===== config.mk =====
export PLATFORM = asap7
export DESIGN_NAME = aw_burst_addr_gen
export DESIGN_NICKNAME = d
export VERILOG_FILES = /design/src/rtl/axi_pkg.sv /design/src/rtl/axi_next_addr.sv /design/src/rtl/aw_burst_addr_gen.sv
export SDC_FILE = /design/constraint.sdc
export NUM_CORES = 1
export LEC_CHECK = 0
export BUFFER_PORTS_ARGS = -buffer_cell BUFx2_ASAP7_75t_R
export CORE_MARGIN = 1
export CORE_UTILIZATION = 36
export CORNER = BC
export CTS_CLUSTER_DIAMETER = 5
export DETAILED_ROUTE_END_ITERATION = 10
export GPL_ROUTABILITY_DRIVEN = 0
export GPL_TIMING_DRIVEN = 0
export PLACE_DENSITY = 0.57
export SYNTH_ARGS = -nofsm -noshare
export SYNTH_HDL_FRONTEND = slang
export SYNTH_HIERARCHICAL = 1
export SYNTH_MINIMUM_KEEP_SIZE = 0
export SYNTH_SLANG_ARGS = --single-unit

===== constraint.sdc =====
# times in ps, capacitances in fF
create_clock -name AW_burst_clk -period 880 [get_ports AW_burst_clk]
set_input_delay 44 -clock AW_burst_clk [delete_from_list [all_inputs] [get_ports AW_burst_clk]]
set_output_delay 44 -clock AW_burst_clk [all_outputs]
set_load 0.5 [all_outputs]

===== src/rtl/axi_pkg.sv =====
// Shared AXI write-address definitions: burst encodings, default field widths
// and the burst legality check used by the AW burst address generator.
package axi_pkg;

    localparam int AXI_ADDR_WIDTH = 32;
    localparam int AXI_BURST_TYPE = 2;
    localparam int AXI_BURST_LEN  = 8;
    localparam int AXI_BEAT_SIZE  = 3;
    localparam int AXI_ID         = 5;

    typedef enum logic [1:0] {
        BURST_FIXED = 2'b00,
        BURST_INCR  = 2'b01,
        BURST_WRAP  = 2'b10,
        BURST_RSVD  = 2'b11
    } axi_burst_e;

    typedef enum logic {
        ST_IDLE  = 1'b0,
        ST_BURST = 1'b1
    } aw_state_e;

    // Reserved bursts and wraps whose length is not 2/4/8/16 beats are illegal
    function automatic logic burst_is_illegal(input logic [1:0] burst, input logic [7:0] len);
        logic wrap_len_ok;
        wrap_len_ok = (len == 8'd1) || (len == 8'd3) || (len == 8'd7) || (len == 8'd15);
        return (burst == BURST_RSVD) || ((burst == BURST_WRAP) && !wrap_len_ok);
    endfunction

endpackage


===== src/rtl/axi_next_addr.sv =====
// Combinational next-beat address for FIXED, INCR and WRAP bursts.
module axi_next_addr
    import axi_pkg::*;
#(
    parameter int ADDR_WIDTH = AXI_ADDR_WIDTH,
    parameter int BURST_TYPE = AXI_BURST_TYPE,
    parameter int BURST_LEN  = AXI_BURST_LEN,
    parameter int BEAT_SIZE  = AXI_BEAT_SIZE
) (
    input  logic [ADDR_WIDTH-1:0] addr,
    input  logic [BEAT_SIZE-1:0]  size,
    input  logic [BURST_LEN-1:0]  len,
    input  logic [BURST_TYPE-1:0] burst,
    output logic [ADDR_WIDTH-1:0] next_addr
);

    logic [ADDR_WIDTH-1:0] incr_s;
    logic [ADDR_WIDTH-1:0] container_s;
    logic [ADDR_WIDTH-1:0] lower_s;
    logic [ADDR_WIDTH-1:0] seq_s;

    assign incr_s      = {{(ADDR_WIDTH-1){1'b0}}, 1'b1} << size;
    assign container_s = ({{(ADDR_WIDTH-BURST_LEN){1'b0}}, len} + {{(ADDR_WIDTH-1){1'b0}}, 1'b1}) << size;
    assign lower_s     = addr & ~(container_s - {{(ADDR_WIDTH-1){1'b0}}, 1'b1});
    assign seq_s       = addr + incr_s;

    // Select the next address by burst type; anything unexpected steps as INCR
    always_comb begin
        next_addr = seq_s;
        case (burst)
            BURST_FIXED: next_addr = addr;
            BURST_INCR:  next_addr = seq_s;
            BURST_WRAP: begin
                if (seq_s == (lower_s + container_s)) begin
                    next_addr = lower_s;
                end else begin
                    next_addr = seq_s;
                end
            end
            default:     next_addr = seq_s;
        endcase
    end

endmodule


===== src/rtl/aw_burst_addr_gen.sv =====
// Accepts one AW command at a time and expands it into per-beat write
// addresses and IDs with valid/ready handshaking on the beat side.
module aw_burst_addr_gen
    import axi_pkg::*;
#(
    parameter int ADDR_WIDTH = AXI_ADDR_WIDTH,
    parameter int BURST_TYPE = AXI_BURST_TYPE,
    parameter int BURST_LEN  = AXI_BURST_LEN,
    parameter int BEAT_SIZE  = AXI_BEAT_SIZE,
    parameter int ID         = AXI_ID
) (
    input  logic                  AW_burst_clk,
    input  logic                  AW_burst_rst,
    input  logic [ADDR_WIDTH-1:0] in_AWADDR,
    input  logic [BURST_TYPE-1:0] in_AWBURST,
    input  logic [BURST_LEN-1:0]  in_AWLEN,
    input  logic [BEAT_SIZE-1:0]  in_AWSIZE,
    input  logic [ID-1:0]         in_AWID,
    input  logic                  in_AWVALID,
    output logic                  out_AWREADY,
    output logic [ADDR_WIDTH-1:0] beat_addr,
    output logic [ID-1:0]         beat_id,
    output logic                  beat_valid,
    input  logic                  beat_ready,
    output logic                  beat_last,
    output logic                  busy,
    output logic                  err_illegal
);

    aw_state_e             state_r;
    logic [ADDR_WIDTH-1:0] addr_r;
    logic [BURST_TYPE-1:0] burst_r;
    logic [BURST_LEN-1:0]  len_r;
    logic [BEAT_SIZE-1:0]  size_r;
    logic [ID-1:0]         id_r;
    logic [BURST_LEN-1:0]  cnt_r;
    logic                  beat_valid_r;
    logic                  beat_last_r;
    logic                  busy_r;
    logic                  err_r;
    logic                  illegal_s;
    logic [ADDR_WIDTH-1:0] next_addr_s;

    assign illegal_s   = burst_is_illegal(2'(in_AWBURST), 8'(in_AWLEN));
    assign out_AWREADY = (state_r == ST_IDLE) && !AW_burst_rst;
    assign beat_addr   = addr_r;
    assign beat_id     = id_r;
    assign beat_valid  = beat_valid_r;
    assign beat_last   = beat_last_r;
    assign busy        = busy_r;
    assign err_illegal = err_r;

    axi_next_addr #(
        .ADDR_WIDTH (ADDR_WIDTH),
        .BURST_TYPE (BURST_TYPE),
        .BURST_LEN  (BURST_LEN),
        .BEAT_SIZE  (BEAT_SIZE)
    ) u_next_addr (
        .addr      (addr_r),
        .size      (size_r),
        .len       (len_r),
        .burst     (burst_r),
        .next_addr (next_addr_s)
    );

    // Command acceptance, beat sequencing and all registered outputs
    always_ff @(posedge AW_burst_clk) begin
        if (AW_burst_rst) begin
            state_r      <= ST_IDLE;
            addr_r       <= '0;
            burst_r      <= '0;
            len_r        <= '0;
            size_r       <= '0;
            id_r         <= '0;
            cnt_r        <= '0;
            beat_valid_r <= 1'b0;
            beat_last_r  <= 1'b0;
            busy_r       <= 1'b0;
            err_r        <= 1'b0;
        end else begin
            case (state_r)
                ST_IDLE: begin
                    if (in_AWVALID) begin
                        state_r      <= ST_BURST;
                        addr_r       <= in_AWADDR;
                        // Illegal commands are carried out as INCR
                        burst_r      <= illegal_s ? BURST_TYPE'(BURST_INCR) : in_AWBURST;
                        len_r        <= in_AWLEN;
                        size_r       <= in_AWSIZE;
                        id_r         <= in_AWID;
                        cnt_r        <= '0;
                        beat_valid_r <= 1'b1;
                        beat_last_r  <= (in_AWLEN == '0);
                        busy_r       <= 1'b1;
                        err_r        <= illegal_s;
                    end else begin
                        beat_valid_r <= 1'b0;
                        beat_last_r  <= 1'b0;
                        busy_r       <= 1'b0;
                        err_r        <= 1'b0;
                    end
                end
                ST_BURST: begin
                    err_r <= 1'b0;
                    if (beat_valid_r && beat_ready) begin
                        if (beat_last_r) begin
                            state_r      <= ST_IDLE;
                            beat_valid_r <= 1'b0;
                            beat_last_r  <= 1'b0;
                            busy_r       <= 1'b0;
                        end else begin
                            addr_r      <= next_addr_s;
                            cnt_r       <= cnt_r + {{(BURST_LEN-1){1'b0}}, 1'b1};
                            beat_last_r <= ((cnt_r + {{(BURST_LEN-1){1'b0}}, 1'b1}) == len_r);
                        end
                    end else begin
                        beat_valid_r <= beat_valid_r;
                    end
                end
                default: begin
                    state_r      <= ST_IDLE;
                    beat_valid_r <= 1'b0;
                    beat_last_r  <= 1'b0;
                    busy_r       <= 1'b0;
                    err_r        <= 1'b0;
                end
            endcase
        end
    end

endmodule


==> results of run 1 <==
[worst paths after layout]
check,to,slack [ps],cells past startpoint
max,beat_addr[0]$_SDFFE_PP0P_,217,25
min,err_illegal$_SDFF_PP0_,13,2
max reg2reg,beat_addr[0]$_SDFFE_PP0P_,217,25
min reg2reg,burst_r[1]$_SDFFE_PP0P_,50,2
[sequential cells by signal, indices dropped and copies added (netlist names)]
register	count
size_r	3
beat_id	5
busy	1
beat_last	1
state_r	1
err_illegal	1
cnt_r	8
beat_addr	32
burst_r	2
len_r	8
[layout make-up]
type | instances | area, um2 | share of cell area, %
Multi-Input combinational cell | 689 | 80.2 | 66.4
Sequential cell | 62 | 18.1 | 15.0
Timing Repair Buffer | 94 | 6.85 | 5.67
Buffer | 75 | 5.92 | 4.90
Inverter | 92 | 4.02 | 3.33
Tap cell | 126 | 3.67 | 3.04
Clock buffer | 13 | 1.82 | 1.51
Clock inverter | 3 | 0.248 | 0.205
[power breakdown]
part           switching, mW  internal, mW
logic                  0.124         0.128
registers            0.00490         0.119
clock network         0.0453        0.0545
[metrics by stage]
stage | cells | hold slack [ps] | total power, mW | setup slack, ps
after global placement | 1138 | 50.3 | 0.380 | 212
after global routing | 1154 | 10.9 | 0.492 | 190
after detailed placement | 1138 | 50.0 | 0.380 | 213
final | 1154 | 13.3 | 0.477 | 217
after CTS | 1154 | 12.1 | 0.477 | 216
after floorplan | 918 | 44.4 | 0.341 | 259
[cell usage after synthesis, types with 12 or more instances]
| cell | n | share of area [%] |
|---|---|---|
| INVx1 | 92 | 3.7 |
| AND2x2 | 80 | 6.5 |
| OA211x2 | 70 | 7.5 |
| DFFHQNx1 | 62 | 17 |
| BUFx2 | 60 | 4.0 |
| XNOR2x2 | 56 | 8.3 |
| NAND2x1 | 55 | 4.4 |
| AO21x1 | 48 | 3.9 |
| AO221x1 | 42 | 5.7 |
| OA21x2 | 39 | 3.7 |
| AND3x1 | 38 | 3.1 |
| OR3x1 | 33 | 2.7 |
| NOR2x1 | 31 | 2.5 |
| XOR2x2 | 30 | 4.4 |
| AO32x1 | 19 | 2.0 |
| OAI21x1 | 17 | 1.8 |
| AOI21x1 | 15 | 1.6 |
| AND4x1 | 14 | 1.3 |
| OR4x1 | 12 | 1.1 |
[layer usage]
metal | up-vias | wire (um) | GRT usage (%) | part of all wire [%]
M5 | 0 | 50 | 1.47 | 1.8
M3 | 435 | 1370 | 18.3 | 49
M1 | 3510 | - | - | -
M7 | - | 0 | 0 | 0
M6 | 0 | 0 | 0 | 0
M2 | 4932 | 1200 | 22.0 | 43
M4 | 57 | 192 | 1.95 | 6.8
[cells by family after synthesis]
| group | count (synthesis) | share of synthesized area, % |
|---|---|---|
| simple gates | 301 | 26.0 |
| compound gates | 296 | 34.3 |
| flops | 62 | 16.7 |
| fa+ha+maj | 3 | 0.499 |
| buf+inv | 167 | 9.19 |
| xor+xnor | 89 | 13.2 |
==> impl_results.md, run 1 <==
- Antenna diodes: 0
- Post-DR wirelength/cell: 2.43 um
- Maximum vdd ir drop: approximately 1.1 mV
- Cts repair resizes: 0
- Final slew viol count: 0
- Fin crit share: between 70% and 80%
- LEAKAGE: 81.5 nW
- PD cells: ~3900 mW/mm2
- Seq/Total Area, Yosys: around 17%
- Delay-heaviest family, CP: compound AO/OA/AOI/OAI gates
- Fill cells: approximately 1600
- Drt total wl: roughly 2800 um
- Layout Nets: roughly 1100
- Core ar.: 294 um2
- Hold buffers post-CTS: 0
- DR DRC count: 0
- Hold path start: in_AWBURST[1]
- # IOs: 96
- Die Span Y: approximately 19 um
- Reg-to-Reg Start: size_r[1]$_SDFFE_PP0P_
- Buffers on Ports: 94
- Fin util: around 40%
- Post-Syn Area: roughly 110 um2
- Yosys Warn Count: 33
- Crit. End Element: flop
- Area grow syn2layout: 11.6%
- Final setup vio count: 0
- Setup Fix Bufs, Post-CTS: 0
- Via density: about 7.7
- Worst EP arrival: 709 ps
- Fin area: around 120 um2
- Fin. Hold Viols: 0
- Vias in the first global route: ~7900
- Period minus WS final: around 660 ps
- Register clock-pin slew on the reported worst setup and hold paths: ~17 ps
- Async set-or-reset flop fraction in the synthesized netlist: 0%
- Gr ovfl total: 0
- Req. time, crit path: between 900 and 1000 ps
- Hold Path Class: input port to flop
- Clock Skews: 3.53 ps
- Max stage delay on crit path: 44 ps
- Die X-Extent: between 15 and 20 um
- Commonest non-fill, non-tap cell in the layout: BUFx2
- Status: finished clean
- CP startpoint: size_r[1]$_SDFFE_PP0P_
- Initial core utilization: between 30% and 40%
- Post-Syn Instances: between 900 and 1000
- Critical path launch point type: flop
- 1st-pass router iterations: 6
- Post-route ant nets: 0
- Vias after detailed routing: 8934
- RSZ-0062 raised after global routing: false
- Number of buffers and inverters on the critical path: 6
- Drt first-iter violations: 244
- Placed inst area: around 120 um2
- Post-route setup TNS: 0 ps
- Relative slew margins: between 70 and 80%
- Syn Nets: 974
- Fmax achieved: between 1500 and 2000 MHz
- Slowest-stage cell, CP: FAx1
- Fraction of layout cells with a size suffix above 1: around half
- CP Class: flop to flop
- CTS root buf: BUFx4
- Distinct cells, synth: 51
- GRT Total Usage: 9.05%
- MaxCap Viol Count: 0
- Worst Tran Pin Value: 78.9 ps
- DP HPWL: ~2200 um
- Clock sinks: 62
- CTS tree: done
- Synth Area per Inst: about 0.12 um2
- Largest net degree at the start of global routing: 12
- First-pass GRT wire length: between 4000 and 5000 um
- Synth Register Bits: 62
- Top_reg_cell synth: DFFHQNx1
- Clock Path Buffers: 2
- Clock H-tree levels: 3
- Total CTS buffers: 9
- Die area: between 300 and 400 um2
- Row cnt: 63
- Insertion delay to the later sink of the worst-skew pair: a little under 50 ps
- Most frequent cells in the layout: BUFx2 (154), INVx1 (92), AND2x2 (80), OA211x2 (70), DFFHQNx1 (62)
- CP Max Fanout: 10
(Power assumes the default switching activity.)
==> run 2: changes to the inputs <==
clock period = 640 ps   (was 880 ps; I/O delays follow)
==> run 2 against run 1 <==
Against the previous run:
- total power up 38%
- critical path depth is 1 lower
- non-clock buffer count grew 7
- clock-buffer cell count unchanged
- first-iteration DRC count is 12% higher
- fmax up 7.0%
- via count increased by 0.73%
- wire length down 0.14%
- sequential share of layout area fell by 0.085 points
- register-to-register slack lost 200 ps
- critical path type unchanged
==> impl_results.md, run 2 (same netlist as run 1, synthesis figures left out) <==
- Status: finished clean
- P_sw: 0.240 mW (+37%)
- Maximum vdd ir drop: 1.47 mV (+37%)
- Clock Path Buffers: 2 (unchanged)
- Area of the multi-input gates: 80.2 um2 (about the same)
- Insertion delay to the later sink of the worst-skew pair: 49 ps (about the same)
- Die X-Extent: 19.3 um (unchanged)
- Fin area: 121 um2 (+0.57%)
- Pwr Total: 0.656 mW (+38%)
- CP startpoint: size_r[1]$_SDFFE_PP0P_
- Post-route setup TNS: 0 ps (unchanged)
- Fill cells: 1579 (-0.063%)
- Gr ovfl total: 0 (unchanged)
- 1st-pass router iterations: 4 (-2)
- Clock sinks: 62 (unchanged)
- Relative slew margins: 75.9% (+0.56 points)
- Largest net degree at the start of global routing: 20 (+8)
- Die Span Y: 19.3 um (unchanged)
- PD cells: 5400 mW/mm2 (+37%)
- CTS tree: done
- Clk pwr share: 20.8% (about the same)
- Placed inst area: 119 um2 (unchanged)
- DP HPWL: 2240 um (unchanged)
- Register clock-pin slew on the reported worst setup and hold paths: 18 ps (about the same)
- Fmax achieved: 1610 MHz (+7.0%)
- Total CTS buffers: 9 (unchanged)
- Slowest-stage cell, CP: DFFHQNx1
- CP Class: flop to flop
- Fraction of layout cells with a size suffix above 1: 49.3% (+0.44 points)
- Post-DR wirelength/cell: 2.41 um (-0.74%)
- Req. time, crit path: 686 ps (-240 ps)
- Switching Share: 36.5% (-0.066 points)
- Post-route ant nets: 0 (unchanged)
- CP Cell Sequence: INVx1 -> BUFx4f -> BUFx2 -> OR3x1 -> FAx1 -> BUFx6f -> AND3x1 -> AND5x1 -> AOI211x1 -> AO32x2 -> NOR2x1 -> AND2x2 -> XNOR2x2 -> XNOR2x2 -> OA21x2 -> OR5x1 -> OR4x1 -> OA21x2 -> BUFx6f -> OR3x1 -> OA211x2 -> AND2x2 -> AO221x1 -> OA211x2
- Worst EP arrival: 666 ps (-44 ps)
- Drt total wl: 2800 um (-0.14%)
- Fin. Hold Viols: 0 (unchanged)
- CP Max Fanout: 19 (+9)
- Fin crit share: 96.8% (+21 points)
- Via density: 7.75 (+0.12%)
- Worst Tran Pin Value: 77.1 ps (-1.80 ps)
- Clock H-tree levels: 3 (unchanged)
- Initial core utilization: 36.8% (unchanged)
- CTS root buf: BUFx4
- Buffers on Ports: 94 (unchanged)
- Vias after detailed routing: 8999 (+0.73%)
- Critical path launch point type: flop
- Fin util: 41.3% (+0.23 points)
- Layout Nets: 1086 (+0.65%)
- Delay-heaviest family, CP: simple AND/OR/NAND/NOR gates
- Hold Path Class: input port to flop
- Crit. End Element: flop
- Share of power burned in registers: 26.0% (about the same)
- Drt first-iter violations: 273 (+12%)
- LEAKAGE: 82.3 nW (+0.97%)
- Max reg flops: 32 (unchanged)
- Final slew viol count: 0 (unchanged)
- Max stage delay on crit path: 42 ps (-2 ps)
- MaxCap Viol Count: 0 (unchanged)
- Reg area: 18.1 um2 (unchanged)
- Commonest non-fill, non-tap cell in the layout: BUFx2
- Area grow syn2layout: 12.3%
- Antenna diodes: 0 (unchanged)
- Period minus WS final: 619 ps (-43.6 ps)
- # IOs: 96 (unchanged)
- Final setup vio count: 0 (unchanged)
- First-pass GRT wire length: 4240 um (about the same)
- Number of buffers and inverters on the critical path: 5 (-1)
- DR DRC count: 0 (unchanged)
- Reg-to-Reg Start: size_r[1]$_SDFFE_PP0P_
- Gate power share: 53.1% (about the same)
- Most frequent cells in the layout: BUFx2 (156), INVx1 (92), AND2x2 (80), OA211x2 (70), DFFHQNx1 (62)
- RSZ-0062 raised after global routing: false
- Die area: 374 um2 (unchanged)
- Vias in the first global route: 7903 (+0.063%)
- Row cnt: 63 (unchanged)
- Final WS setup: 20.6 ps (-196 ps)
- Core ar.: 294 um2 (unchanged)
- Pre-CTS WS: -27.0 ps (-240 ps)
- Hold path start: AW_burst_rst
- Pint: 0.417 mW (+38%)
- Clock Skews: 3.75 ps (+0.219 ps)
- GRT Total Usage: 9.04% (about the same)
-- run 2: worst paths after layout --
| path | end | slack, ps | cells after the start |
|---|---|---|---|
| min | cnt_r[4]$_SDFFE_PP0P_ | 2 | 2 |
| max | beat_addr[0]$_SDFFE_PP0P_ | 21 | 24 |
| max reg2reg | beat_addr[0]$_SDFFE_PP0P_ | 21 | 24 |
| min reg2reg | burst_r[1]$_SDFFE_PP0P_ | 50 | 2 |
-- run 2: area by class of cell --
class                   count  share of cell area (%)
flip-flops and latches     62                    14.9
well taps                 126                    3.02
repair buffers            103                    6.26
multi-input cells         689                    66.0
clock buffers              13                    1.50
inverters                  92                    3.31
clock inverters             3                   0.204
plain buffers              73                    4.80
-- run 2: layer usage --
metal  routed length (um)  global-route usage [%]  vias up
M6                      0                       0        0
M1                      -                       -     3524
M7                      0                       0        -
M2                   1190                    21.9     4950
M5                     50                    1.47        0
M3                   1360                    18.3      466
M4                    201                    2.01       59
-- run 2: what timing repair did --
item,in CTS,in global routing
hold buffers,0,6
endpoints found under the hold margin,0,5
gates resized for setup,0,4
setup endpoints to repair,28,27
pin swaps,2,2
setup buffers,2,1
-- run 2: metrics by stage --
stage / cells / hold slack (ps)
floorplan: 918 / 35.7
global placement: 1138 / 50.3
detailed placement: 1138 / 50.0
CTS: 1155 / 0.129
global route: 1161 / 0.0533
finish: 1161 / 2.33
-- run 2: power by group through the flow --
stage / combinational [mW] / sequential, mW / clock (mW)
global placement: 0.347 / 0.176 / 0
CTS: 0.347 / 0.171 / 0.138
global route: 0.363 / 0.171 / 0.143
finish: 0.349 / 0.171 / 0.137
floorplan: 0.294 / 0.175 / 0
detailed placement: 0.347 / 0.176 / 0
==> run 3: changes to the inputs <==
MAX_ROUTING_LAYER = M5   (was not set)
==> run 3 against run 2 <==
Against the previous run:
- total power about the same
- wire length down 0.18%
- flip-flop and latch count unchanged
- global-route usage up 2.7 points
- worst hold slack better by 0.062 ps
- clock skew down 0.25 ps
- clock power about the same
- critical path depth up 2
- final cell count up 0.17%
- non-clock buffer count up 2
- die area unchanged
- first-iteration DRC count down 13%
- critical endpoint unchanged
- largest cell class unchanged
- largest power group unchanged
==> impl_results.md, run 3 (same netlist as run 1, synthesis figures left out) <==
- Die area: 374 um2 (unchanged)
- Die Span Y: 19.3 um (unchanged)
- Fin. Hold Viols: 0 (unchanged)
- Gate power share: 53.1% (about the same)
- Maximum vdd ir drop: 1.46 mV (-0.40%)
- P_sw: 0.240 mW (about the same)
- DR DRC count: 0 (unchanged)
- Clock sinks: 62 (unchanged)
- DP HPWL: 2240 um (unchanged)
- # IOs: 96 (unchanged)
- CP Class: flop to flop
- Via density: 7.68 (-0.86%)
- Insertion delay to the later sink of the worst-skew pair: 49 ps (about the same)
- Area grow syn2layout: 12.4%
- First-pass GRT wire length: 4240 um (about the same)
- Drt total wl: 2800 um (-0.18%)
- Final slew viol count: 0 (unchanged)
- Worst EP arrival: 669 ps (+3 ps)
- Most frequent cells in the layout: BUFx2 (157), INVx1 (92), AND2x2 (80), OA211x2 (70), DFFHQNx1 (62)
- Worst hold stages: 2 (unchanged)
- 1st-pass router iterations: 6 (+2)
- Share of power burned in registers: 26.0% (about the same)
- GRT Total Usage: 11.8% (+2.7 points)
- CTS tree: done
- Clock Path Buffers: 2 (unchanged)
- Layout Nets: 1088 (+0.18%)
- Critical path launch point type: flop
- Antenna diodes: 0 (unchanged)
- Clk pwr share: 20.9% (about the same)
- MaxCap Viol Count: 0 (unchanged)
- Placed inst area: 119 um2 (unchanged)
- Commonest non-fill, non-tap cell in the layout: BUFx2
- Status: finished clean
- Relative slew margins: 75.9% (about the same)
- Pint: 0.417 mW (about the same)
- Fin area: 122 um2 (+0.11%)
- M3 WL: 1370 um (+0.59%)
- Clock H-tree levels: 3 (unchanged)
- Post-route ant nets: 0 (unchanged)
- Vias after detailed routing: 8937 (-0.69%)
- CP Max Fanout: 10 (-9)
- Vias in the first global route: 7881 (-0.28%)
- PD cells: 5400 mW/mm2 (-0.13%)
- Clock Skews: 3.49 ps (-0.253 ps)
- Period minus WS final: 622 ps (+2.80 ps)
- Switching Share: 36.5% (about the same)
- Core ar.: 294 um2 (unchanged)
- CTS root buf: BUFx4
- Fraction of layout cells with a size suffix above 1: 49.4% (+0.098 points)
- Setup slack, reg-to-reg: 18 ps (-3 ps)
- LEAKAGE: 82.5 nW (+0.18%)
- R2R depth: 26 (+8.3%)
- M4 WL: 180 um (-10%)
- Fin util: 41.4% (+0.045 points)
- Row cnt: 63 (unchanged)
- Register clock-pin slew on the reported worst setup and hold paths: 17 ps (about the same)
- Buffers on Ports: 94 (unchanged)
- Wl on M2: 1200 um (+1.0%)
- Final setup vio count: 0 (unchanged)
- Post-DR wirelength/cell: 2.41 um (-0.35%)
- Fmax achieved: 1610 MHz (-0.45%)
- Worst hold slack: 2.39 ps (+0.0624 ps)
- Max reg flops: 32 (unchanged)
- Crit. End Element: flop
- Fin crit share: 97.2% (+0.44 points)
- Initial core utilization: 36.8% (unchanged)
- Hold Path Class: input port to flop
- Drt first-iter violations: 238 (-13%)
- Req. time, crit path: 687 ps (about the same)
- Largest net degree at the start of global routing: 20 (unchanged)
- Total CTS buffers: 9 (unchanged)
- Gr ovfl total: 0 (unchanged)
- Worst Tran Pin Value: 77.0 ps (-0.0954 ps)
- Die X-Extent: 19.3 um (unchanged)
run 3: cell types whose count changed in the layout (fill, tap and decap cells not counted), sizes merged:
| cell | change |
|---|---|
| BUF | +2 |
run 3: worst max-delay path, stage by stage, from the launching register on:
cell	delay, ps
DFFHQNx1	41
INVx1	9
BUFx3	19
INVx1	10
BUFx3	21
BUFx2	28
OR3x1	29
FAx1	23
BUFx6f	19
AND3x1	22
AND5x1	32
AOI211x1	11
AO32x2	36
NOR2x1	18
AND2x2	31
NAND2x1	12
XOR2x2	29
XNOR2x2	29
XOR2x1	18
OR4x1	30
OA21x2	21
BUFx6f	16
OR3x1	20
OA211x2	25
AND2x2	14
AO221x1	21
OA211x2	25
run 3: worst paths after layout:
path,start,endpoint
worst max register to register,size_r[0]$_SDFFE_PP0P_,beat_addr[0]$_SDFFE_PP0P_
worst min-delay path,AW_burst_rst,state_r$_SDFF_PP0_
worst max-delay path,size_r[0]$_SDFFE_PP0P_,beat_addr[0]$_SDFFE_PP0P_
worst min register to register,burst_r[1]$_SDFFE_PP0P_,burst_r[1]$_SDFFE_PP0P_
run 3: metrics by stage:
step | setup TNS, ps | setup slack, ps | cells | power [mW]
final | 0 | 17.8 | 1163 | 0.656
after global routing | -0.361 | -0.361 | 1163 | 0.677
after CTS | 0 | 4.46 | 1155 | 0.657
after detailed placement | -542 | -27.2 | 1138 | 0.523
after global placement | -537 | -28.1 | 1138 | 0.523
after floorplan | 0 | 19.4 | 918 | 0.469
run 3: power groups by stage:
| stage | Sequential, mW | Clock [mW] | Combinational, mW |
|---|---|---|---|
| after floorplan | 0.175 | 0 | 0.294 |
| after global placement | 0.176 | 0 | 0.347 |
| after detailed placement | 0.176 | 0 | 0.347 |
| after CTS | 0.171 | 0.138 | 0.347 |
| after global routing | 0.171 | 0.143 | 0.363 |
| final | 0.171 | 0.137 | 0.349 |
run 3: what timing repair did:
item                                   in CTS  in global routing
pin swaps                                   2                  2
setup endpoints to repair                  28                 27
hold buffers                                0                  6
endpoints found under the hold margin       0                  5
resized for setup                           0                  2
setup buffers                               2                  3
run 3: cell type report:
type,count,area [um2]
Clock buffer,13,1.82
Timing Repair Buffer,105,7.79
Fill cell,1583,172
Buffer,73,5.79
Inverter,92,4.02
Clock inverter,3,0.248
Tap cell,126,3.67
Multi-Input combinational cell,689,80.2
Sequential cell,62,18.1
run 3: per-layer routing:
metal | track usage (%) | vias up | part of all wire, %
M7 | - | - | 0
M6 | - | 0 | 0
M5 | 1.39 | 0 | 1.7
M4 | 1.92 | 57 | 6.4
M3 | 18.3 | 415 | 49
M2 | 22.0 | 4937 | 43
M1 | - | 3528 | -
